===== src/rtl/button_event.sv =====
// button_event: turns a debounced button level into press/release/short/long/repeat pulses.
// Auto-repeat (repeat_pulse, repeat_count) is built only when BTN_EVT_REPEAT_EN is defined.
module button_event #(
    parameter int LONG_CYCLES   = 1_000_000,
    parameter int REPEAT_CYCLES = 250_000,
    localparam int CNT_W = $clog2(((LONG_CYCLES > REPEAT_CYCLES) ?
                                   LONG_CYCLES : REPEAT_CYCLES) + 1)
) (
    input  logic       clk,
    input  logic       reset_n,
    input  logic       enable,
    input  logic       btn_level,
    output logic       press_pulse,
    output logic       release_pulse,
    output logic       short_pulse,
    output logic       long_pulse,
    output logic       repeat_pulse,
    output logic       held,
    output logic       long_active,
    output logic [7:0] repeat_count
);

    typedef enum logic [1:0] {
        IDLE,
        PRESSED,
        LONG
    } state_t;

    state_t           state;
    logic             prev;
    logic [CNT_W-1:0] hold_cnt;
    logic [CNT_W-1:0] hold_nxt;
    logic             press_edge;

    assign hold_nxt   = hold_cnt + CNT_W'(1);
    assign press_edge = btn_level & ~prev;

    // prev follows the button even while disabled, so a held button stays silent
    always_ff @(posedge clk or negedge reset_n) begin
        if (!reset_n) prev <= 1'b0;
        else          prev <= btn_level;
    end

`ifdef BTN_EVT_REPEAT_EN
    logic [CNT_W-1:0] rep_cnt;
    logic [CNT_W-1:0] rep_nxt;
    assign rep_nxt = rep_cnt + CNT_W'(1);
`else
    assign repeat_pulse = 1'b0;
    assign repeat_count = 8'd0;
`endif

    always_ff @(posedge clk or negedge reset_n) begin
        if (!reset_n) begin
            state         <= IDLE;
            hold_cnt      <= '0;
            press_pulse   <= 1'b0;
            release_pulse <= 1'b0;
            short_pulse   <= 1'b0;
            long_pulse    <= 1'b0;
            held          <= 1'b0;
            long_active   <= 1'b0;
`ifdef BTN_EVT_REPEAT_EN
            rep_cnt       <= '0;
            repeat_pulse  <= 1'b0;
            repeat_count  <= 8'd0;
`endif
        end else begin
            press_pulse   <= 1'b0;
            release_pulse <= 1'b0;
            short_pulse   <= 1'b0;
            long_pulse    <= 1'b0;
`ifdef BTN_EVT_REPEAT_EN
            repeat_pulse  <= 1'b0;
`endif
            if (!enable) begin
                state       <= IDLE;
                hold_cnt    <= '0;
                held        <= 1'b0;
                long_active <= 1'b0;
`ifdef BTN_EVT_REPEAT_EN
                rep_cnt      <= '0;
                repeat_count <= 8'd0;
`endif
            end else begin
                unique case (state)
                    IDLE: begin
                        if (press_edge) begin
                            state       <= PRESSED;
                            hold_cnt    <= '0;
                            press_pulse <= 1'b1;
                            held        <= 1'b1;
`ifdef BTN_EVT_REPEAT_EN
                            repeat_count <= 8'd0;
`endif
                        end
                    end
                    PRESSED: begin
                        if (!btn_level) begin
                            state         <= IDLE;
                            release_pulse <= 1'b1;
                            short_pulse   <= 1'b1;
                            held          <= 1'b0;
                        end else if (hold_nxt == CNT_W'(LONG_CYCLES)) begin
                            state       <= LONG;
                            hold_cnt    <= hold_nxt;
                            long_pulse  <= 1'b1;
                            long_active <= 1'b1;
`ifdef BTN_EVT_REPEAT_EN
                            rep_cnt <= '0;
`endif
                        end else begin
                            hold_cnt <= hold_nxt;
                        end
                    end
                    LONG: begin
                        if (!btn_level) begin
                            state         <= IDLE;
                            release_pulse <= 1'b1;
                            held          <= 1'b0;
                            long_active   <= 1'b0;
                        end
`ifdef BTN_EVT_REPEAT_EN
                        else if (rep_nxt == CNT_W'(REPEAT_CYCLES)) begin
                            rep_cnt      <= '0;
                            repeat_pulse <= 1'b1;
                            if (repeat_count != 8'hFF)
                                repeat_count <= repeat_count + 8'd1;
                        end else begin
                            rep_cnt <= rep_nxt;
                        end
`endif
                    end
                    default: state <= IDLE;
                endcase
            end
        end
    end

endmodule


===== config.mk =====
export PLATFORM = asap7
export DESIGN_NAME = button_event
export DESIGN_NICKNAME = d
export VERILOG_FILES = /design/src/rtl/button_event.sv
export SDC_FILE = /design/constraint.sdc
export NUM_CORES = 1
export LEC_CHECK = 0
export BUFFER_PORTS_ARGS = -buffer_cell BUFx2_ASAP7_75t_R
export CELL_PAD_IN_SITES_DETAIL_PLACEMENT = 1
export CELL_PAD_IN_SITES_GLOBAL_PLACEMENT = 2
export CORE_ASPECT_RATIO = 0.6
export CORE_MARGIN = 1
export CORE_UTILIZATION = 40
export CORNER = TC
export CTS_CLUSTER_SIZE = 16
export DETAILED_ROUTE_END_ITERATION = 16
export PLACE_DENSITY = 0.85
export SYNTH_ARGS = -nofsm -noshare
export SYNTH_HDL_FRONTEND = slang
export SYNTH_SLANG_ARGS = --single-unit

===== constraint.sdc =====
# times in ps, capacitances in fF
create_clock -name clk -period 450 [get_ports clk]
set_input_delay 22.5 -clock clk [delete_from_list [all_inputs] [get_ports clk]]
set_output_delay 22.5 -clock clk [all_outputs]
set_load 2 [all_outputs]

==> results of run 1 <==
-- synthesized netlist by cell type, types with 2 or more instances --
cell type / number / area (um^2)
AOI21x1: 4 / 0.467
NOR3x1: 3 / 0.481
DFFASRHQNx1: 29 / 11.0
AO32x1: 4 / 0.467
NAND2x1: 6 / 0.525
INVx1: 21 / 0.919
AO21x1: 15 / 1.31
OR4x1: 4 / 0.408
BUFx6f: 2 / 0.292
XNOR2x2: 3 / 0.481
OR5x1: 3 / 0.350
OA21x2: 10 / 1.02
OAI21x1: 15 / 1.75
OAI22x1: 2 / 0.292
OR3x1: 15 / 1.31
BUFx2: 14 / 1.02
AND3x1: 5 / 0.437
AND2x2: 5 / 0.437
NOR2x1: 5 / 0.437
OR2x2: 6 / 0.525
-- cell families after synthesis --
family	count (synthesis)	share of synthesized area
flip-flops	29	0.440
other	2	0.00350
AND/OR/NAND/NOR	54	0.205
buffers and inverters	37	0.0893
AO/OA/AOI/OAI	54	0.236
XOR/XNOR	4	0.0257
-- final timing paths --
| kind | endpoint | cells past startpoint |
|---|---|---|
| min in group clk | release_pulse | 3 |
| hold reg to reg | hold_cnt[17] | 1 |
| setup reg to reg | state[1] | 6 |
| hold / removal | held | 2 |
| setup / recovery | state[1] | 6 |
| max in group asynchronous | hold_cnt[19] | 2 |
-- per-layer routing --
layer,wire length [um],share of wire,global-route usage,up-vias
M1,-,-,-,655
M2,231,0.46,0.169,965
M3,224,0.44,0.111,70
M4,34,0.067,0.0209,11
M5,13,0.026,0.0204,0
M6,0,0,0,0
M7,0,0,0,-
-- worst max-delay path: stages, from the launching register on --
cell and delay, ps:
DFFASRHQNx1 83, OR3x1 68, OR3x1 69, OA31x2 35, OR3x1 29, OR5x1 63
OAI21x1 17
-- area by class of cell --
type	instances	area, um^2	share of cell area
multi-input cells	112	11.7	0.415
flip-flops and latches	29	11.0	0.390
tie cells	38	1.66	0.0590
well taps	44	1.28	0.0455
repair buffers	13	0.948	0.0336
inverters	21	0.919	0.0326
clock buffers	7	0.612	0.0217
clock inverters	1	0.0729	0.00259
-- power by group through the flow --
stage | clock network, W | logic, W | registers [W]
2_1_floorplan | 0 | 0.0000178 | 0.0000544
3_3_place_gp | 0 | 0.0000194 | 0.0000553
3_5_place_dp | 0 | 0.0000197 | 0.0000555
4_1_cts | 0.0000491 | 0.0000204 | 0.0000539
5_1_grt | 0.0000517 | 0.0000218 | 0.0000542
6_report | 0.0000481 | 0.0000204 | 0.0000540
-- stage by stage --
step / instance area, um^2 / total power (W) / instances / setup slack [ps] / util
6_report: 28.2 / 0.000122 / 265 / 61.6 / 0.467
5_1_grt: 28.2 / 0.000128 / 265 / 49.6 / 0.467
4_1_cts: 28.2 / 0.000123 / 265 / 60.8 / 0.467
3_5_place_dp: 27.2 / 0.0000753 / 253 / 69.0 / 0.451
3_3_place_gp: 27.2 / 0.0000747 / 253 / 74.1 / 0.451
2_1_floorplan: 26.6 / 0.0000722 / 216 / 92.1 / -
==> summary.md, run 1 <==
| Metric | Value |
|---|---|
| Combinational group share of total power | `0.167` |
| Die Y | `8.12 um` |
| Reg2reg setup slack | `62 ps` |
| HP Class | `in -> async` |
| Largest net degree at the start of global routing | `30` |
| CP Capture Type | `register` |
| Pint | `0.0000794 W` |
| Final net count | `224` |
| VDD IR max | `0.00165 V` |
| First-pass GRT wire length | `815 um` |
| # rows | `22` |
| Post-synthesis cell type count | `29` |
| Post-route ant nets | `0` |
| Vias | `1701` |
| Commonest non-fill, non-tap cells in the layout | `DFFASRHQNx1 (29), TIEHIx1 (29), INVx1 (21), BUFx2 (19)` |
| Synth warnings | `1` |
| Number of global-route vias before repair | `1632` |
| Grt ovf | `0` |
| Critical Path Fanout Max | `11` |
| Skew final | `5.17 ps` |
| Syn avg cell area | `0.139 um^2` |
| IO Pins | `19` |
| Filler cells | `393` |
| CP Class | `reg -> reg` |
| Share of cells above drive strength 1 | `0.217` |
| Area of the mapped netlist | `25.0 um^2` |
| Clock root buffer | `BUFx2` |
| Pin slew with the least headroom to its limit | `219 ps` |
| Max cap viols | `0` |
| CTS tree | `done` |
| Average wire per standard cell | `1.90 um` |
| Relative max-transition margin | `0.315` |
| Max reg flops | `20` |
| DIE WIDTH | `12.2 um` |
| Vias per inst | `6.42` |
| Final setup violation count | `0` |
| Setup bufs post-CTS | `0` |
| Seq/Total Area, Yosys | `0.440` |
| DR DRC count | `0` |
| Initial Util | `0.414` |
| # hold bufs at CTS | `4` |
| Core Region | `60.3 um^2` |
| Flops & latches, synth | `29` |
| Flop pwr share | `0.441` |
| Post-CTS Resized | `0` |
| RR Startpoint | `hold_cnt[0]` |
| Routability Congestion | `0.554` |
| Clock transition at path regs | `30 ps` |
| Startpoint class of the critical path | `register` |
| Buffers added on ports | `9` |
| Top Registers | `hold_cnt x20, state x2` |
| Async set or reset register ratio after synthesis | `1.00` |
| Most used DFF post-synth | `DFFASRHQNx1` |
| RSZ-0062 raised after global routing | `no` |
| Fmax | `2.57 GHz` |
| Clock insertion delay at the later pin of the skew report | `50 ps` |
| Final hold vios | `0` |
| Sink Count | `29` |
| NetSw | `0.0000430 W` |
| Period utilization | `0.863` |
| Leakage | `18.1 nW` |
| Initial DRC count | `41` |
| Die ar. | `99.1 um^2` |
| Drt total wl | `504 um` |
| Total GRT Usage | `0.0651` |
| Synthesis-to-finish area growth | `12.7%` |
| ANT cells | `0` |
| Crit path DAT | `418 ps` |
| Final min period | `388 ps` |
| Iteration count of the initial detailed-routing pass | `3` |
| Most flops, register | `hold_cnt` |
| Final setup TNS | `0 ps` |
| Pwr Density | `4350 nW/um^2` |
| Switching Fraction | `0.351` |
| Worst hold slack | `4.10 ps` |
| Max Slew Vio Count | `0` |
| Cells after Synth | `180` |
| TritonCTS Buffers | `5` |
| Req. time, crit path | `479 ps` |
| Crit path launch | `hold_cnt[0]` |
| Clock power frac | `0.393` |
| Longest Clk Path Bufs | `2` |
| Status | `finished clean` |
| Hpwl dp | `377 um` |
| Htree depth | `2` |
No activity file was read; power rests on OpenSTA's default activity.
==> run 2, diff against run 1 <==
--- a/config.mk
+++ b/config.mk
@@ -10,11 +10,11 @@
 export CELL_PAD_IN_SITES_GLOBAL_PLACEMENT = 2
 export CORE_ASPECT_RATIO = 0.6
 export CORE_MARGIN = 1
-export CORE_UTILIZATION = 40
+export CORE_UTILIZATION = 36
 export CORNER = TC
 export CTS_CLUSTER_SIZE = 16
 export DETAILED_ROUTE_END_ITERATION = 16
-export PLACE_DENSITY = 0.85
+export PLACE_DENSITY = 0.81
 export SYNTH_ARGS = -nofsm -noshare
 export SYNTH_HDL_FRONTEND = slang
 export SYNTH_SLANG_ARGS = --single-unit
==> constraint.sdc (replaced) <==
# times in ps, capacitances in fF
create_clock -name clk -period 330 [get_ports clk]
set_input_delay 16.5 -clock clk [delete_from_list [all_inputs] [get_ports clk]]
set_output_delay 16.5 -clock clk [all_outputs]
set_load 2 [all_outputs]
==> run 2 against run 1 <==
  * Clock skew decreased by 1.9 ps
  * Setup slack lost 58 ps
  * Cell count is 14% higher
  * Flip-flop and latch count unchanged
  * Register-to-register slack worse by 58 ps
  * Core utilization rose by 1.4 points
  * Global-route usage increased by 0.30 points
==> summary.md, run 2 (same netlist as run 1, synthesis figures left out) <==
| Metric | Value |
|---|---|
| Clock root buffer | `BUFx4 (was BUFx2)` |
| DIE WIDTH | `12.8 um (was 12.2 um)` |
| Max Slew Vio Count | `0 (unchanged)` |
| Longest Clk Path Bufs | `2 (unchanged)` |
| Most flops, register | `hold_cnt (unchanged)` |
| Placement Cell Area | `29.9 um^2 (was 27.2 um^2)` |
| Iteration count of the initial detailed-routing pass | `3 (unchanged)` |
| CP Class | `reg -> reg (unchanged)` |
| First-pass GRT wire length | `907 um (was 815 um)` |
| Switching Fraction | `0.315 (was 0.351)` |
| Sink Count | `29 (unchanged)` |
| Core Region | `66.4 um^2 (was 60.3 um^2)` |
| Leakage | `25.8 nW (was 18.1 nW)` |
| Average wire per standard cell | `1.85 um (was 1.90 um)` |
| IO Pins | `19 (unchanged)` |
| # rows | `23 (was 22)` |
| Grt ovf | `0 (unchanged)` |
| Final WS setup | `3.20 ps (was 61.6 ps)` |
| Design area | `32.0 um^2 (was 28.2 um^2)` |
| Post-route ant nets | `0 (unchanged)` |
| Critical Path Fanout Max | `4 (was 11)` |
| Pwr Density | `6360 nW/um^2 (was 4350 nW/um^2)` |
| Filler-free cell count of the finished design | `301 (was 265)` |
| Pin slew with the least headroom to its limit | `131 ps (was 219 ps)` |
| Max reg flops | `20 (unchanged)` |
| Max layer used | `M5 (unchanged)` |
| Cell count after placement | `284 (was 253)` |
| VDD IR max | `0.00303 V (was 0.00165 V)` |
| Clock power frac | `0.460 (was 0.393)` |
| DR DRC count | `0 (unchanged)` |
| NetSw | `0.0000641 W (was 0.0000430 W)` |
| Skew final | `3.29 ps (was 5.17 ps)` |
| Crit path DAT | `377 ps (was 418 ps)` |
| Final hold vios | `0 (unchanged)` |
| M4 routed WL | `46 um (was 34 um)` |
| Share of cells above drive strength 1 | `0.333 (was 0.217)` |
| Relative max-transition margin | `0.590 (was 0.315)` |
| Total GRT Usage | `0.0681 (was 0.0651)` |
| Vias | `1926 (was 1701)` |
| Vias per inst | `6.40 (was 6.42)` |
| Commonest non-fill, non-tap cell in the layout | `BUFx3` |
| Fmax | `3.06 GHz (was 2.57 GHz)` |
| CTS tree | `done (unchanged)` |
| Pint | `0.000139 W (was 0.0000794 W)` |
| Max cap viols | `0 (unchanged)` |
| RSZ-0062 raised after global routing | `yes (was no)` |
| Dpl ws | `-10.6 ps (was 69.0 ps)` |
| Hpwl dp | `421 um (was 377 um)` |
| Status | `finished clean (unchanged)` |
| Final setup TNS | `0 ps (unchanged)` |
| Drt total wl | `558 um (was 504 um)` |
| Number of global-route vias before repair | `1831 (was 1632)` |
| Final min period | `327 ps (was 388 ps)` |
| Final Core Density | `0.481 (was 0.467)` |
| Buffers added on ports | `9 (unchanged)` |
| Final net count | `258 (was 224)` |
| Initial Util | `0.376 (was 0.414)` |
| Flop pwr share | `0.346 (was 0.441)` |
| Combinational group share of total power | `0.194 (was 0.167)` |
| Die Y | `8.45 um (was 8.12 um)` |
| Startpoint class of the critical path | `register (unchanged)` |
| HP Class | `in -> reg (was in -> async)` |
| DR WL M3 | `228 um (was 224 um)` |
| Synthesis-to-finish area growth | `27.9% (was 12.7%)` |
| CP Capture Type | `register (unchanged)` |
| TritonCTS Buffers | `5 (unchanged)` |
| Routed length on M2 | `271 um (was 231 um)` |
| ANT cells | `0 (unchanged)` |
| Routability Congestion | `0.529 (was 0.554)` |
| Final setup violation count | `0 (unchanged)` |
| Top Registers | `hold_cnt x20, state x2 (unchanged)` |
| Die ar. | `108 um^2 (was 99.1 um^2)` |
| Clock transition at path regs | `21 ps (was 30 ps)` |
| Initial DRC count | `39 (was 41)` |
| Clock insertion delay at the later pin of the skew report | `55 ps (was 50 ps)` |
| Htree depth | `2 (unchanged)` |
| Period utilization | `0.990 (was 0.863)` |
| Commonest non-fill, non-tap cells in the layout | `BUFx3 (30), DFFASRHQNx1 (29), TIEHIx1 (29), INVx1 (21) (was DFFASRHQNx1 (29), TIEHIx1 (29), INVx1 (21), BUFx2 (19))` |
| Req. time, crit path | `380 ps (was 479 ps)` |
| Largest net degree at the start of global routing | `30 (unchanged)` |
[run 2: repair_timing]
action	4_1_cts	5_1_grt
hold endpoints to repair	34	0
resized for setup	2	2
cloned	0	0
endpoints found under the setup margin	4	3
pin swaps	2	7
setup buffers	2	2
hold buffers	5	0
[run 2: metrics by stage]
stage / power [W] / hold slack [ps]
2_1_floorplan: 0.0000985 / -4.66
3_3_place_gp: 0.000108 / 30.8
3_5_place_dp: 0.000109 / 30.8
4_1_cts: 0.000203 / 5.50
5_1_grt: 0.000210 / 6.12
6_report: 0.000203 / 6.83
[run 2: layout make-up]
| type | instances | area (um^2) |
|---|---|---|
| inverter | 21 | 0.919 |
| timing repair buffer | 47 | 4.08 |
| clock inverter | 1 | 0.0875 |
| tap | 46 | 1.34 |
| clock buffer | 7 | 0.919 |
| fill | 454 | 34.4 |
| sequential | 29 | 11.0 |
| tie | 38 | 1.66 |
| multi-input combinational | 112 | 12.0 |
[run 2: worst paths after layout]
| path | startpoint | endpoint | slack, ps | depth (start not counted) |
|---|---|---|---|---|
| max in group asynchronous | reset_n | hold_cnt[8] | 287 | 3 |
| worst min-delay path | enable | release_pulse | 7 | 3 |
| worst max-delay path | hold_cnt[1] | state[0] | 3 | 6 |
| min in group asynchronous | reset_n | hold_cnt[19] | 11 | 3 |
| worst max register to register | hold_cnt[1] | state[0] | 3 | 6 |
| worst min register to register | hold_cnt[17] | hold_cnt[17] | 65 | 1 |
[run 2: power by group through the flow]
stage | clock network, W | logic [W] | registers [W]
floorplan | 0 | 0.0000242 | 0.0000742
global route | 0.0000978 | 0.0000418 | 0.0000705
finish | 0.0000936 | 0.0000394 | 0.0000703
CTS | 0.0000955 | 0.0000375 | 0.0000703
global placement | 0 | 0.0000361 | 0.0000721
detailed placement | 0 | 0.0000365 | 0.0000722
[run 2: metal layers]
| layer | global-route usage | vias to the layer above |
|---|---|---|
| M7 | 0 | - |
| M4 | 0.0269 | 15 |
| M1 | - | 721 |
| M6 | 0 | 0 |
| M5 | 0.0154 | 0 |
| M3 | 0.112 | 91 |
| M2 | 0.181 | 1099 |
[run 2: critical path, stage by stage (launching register included)]
cell and delay (ps):
DFFASRHQNx1 63, OR3x1 44, OR4x1 45, OR5x1 42, AO221x1 31, OR5x1 64
AO21x2 33
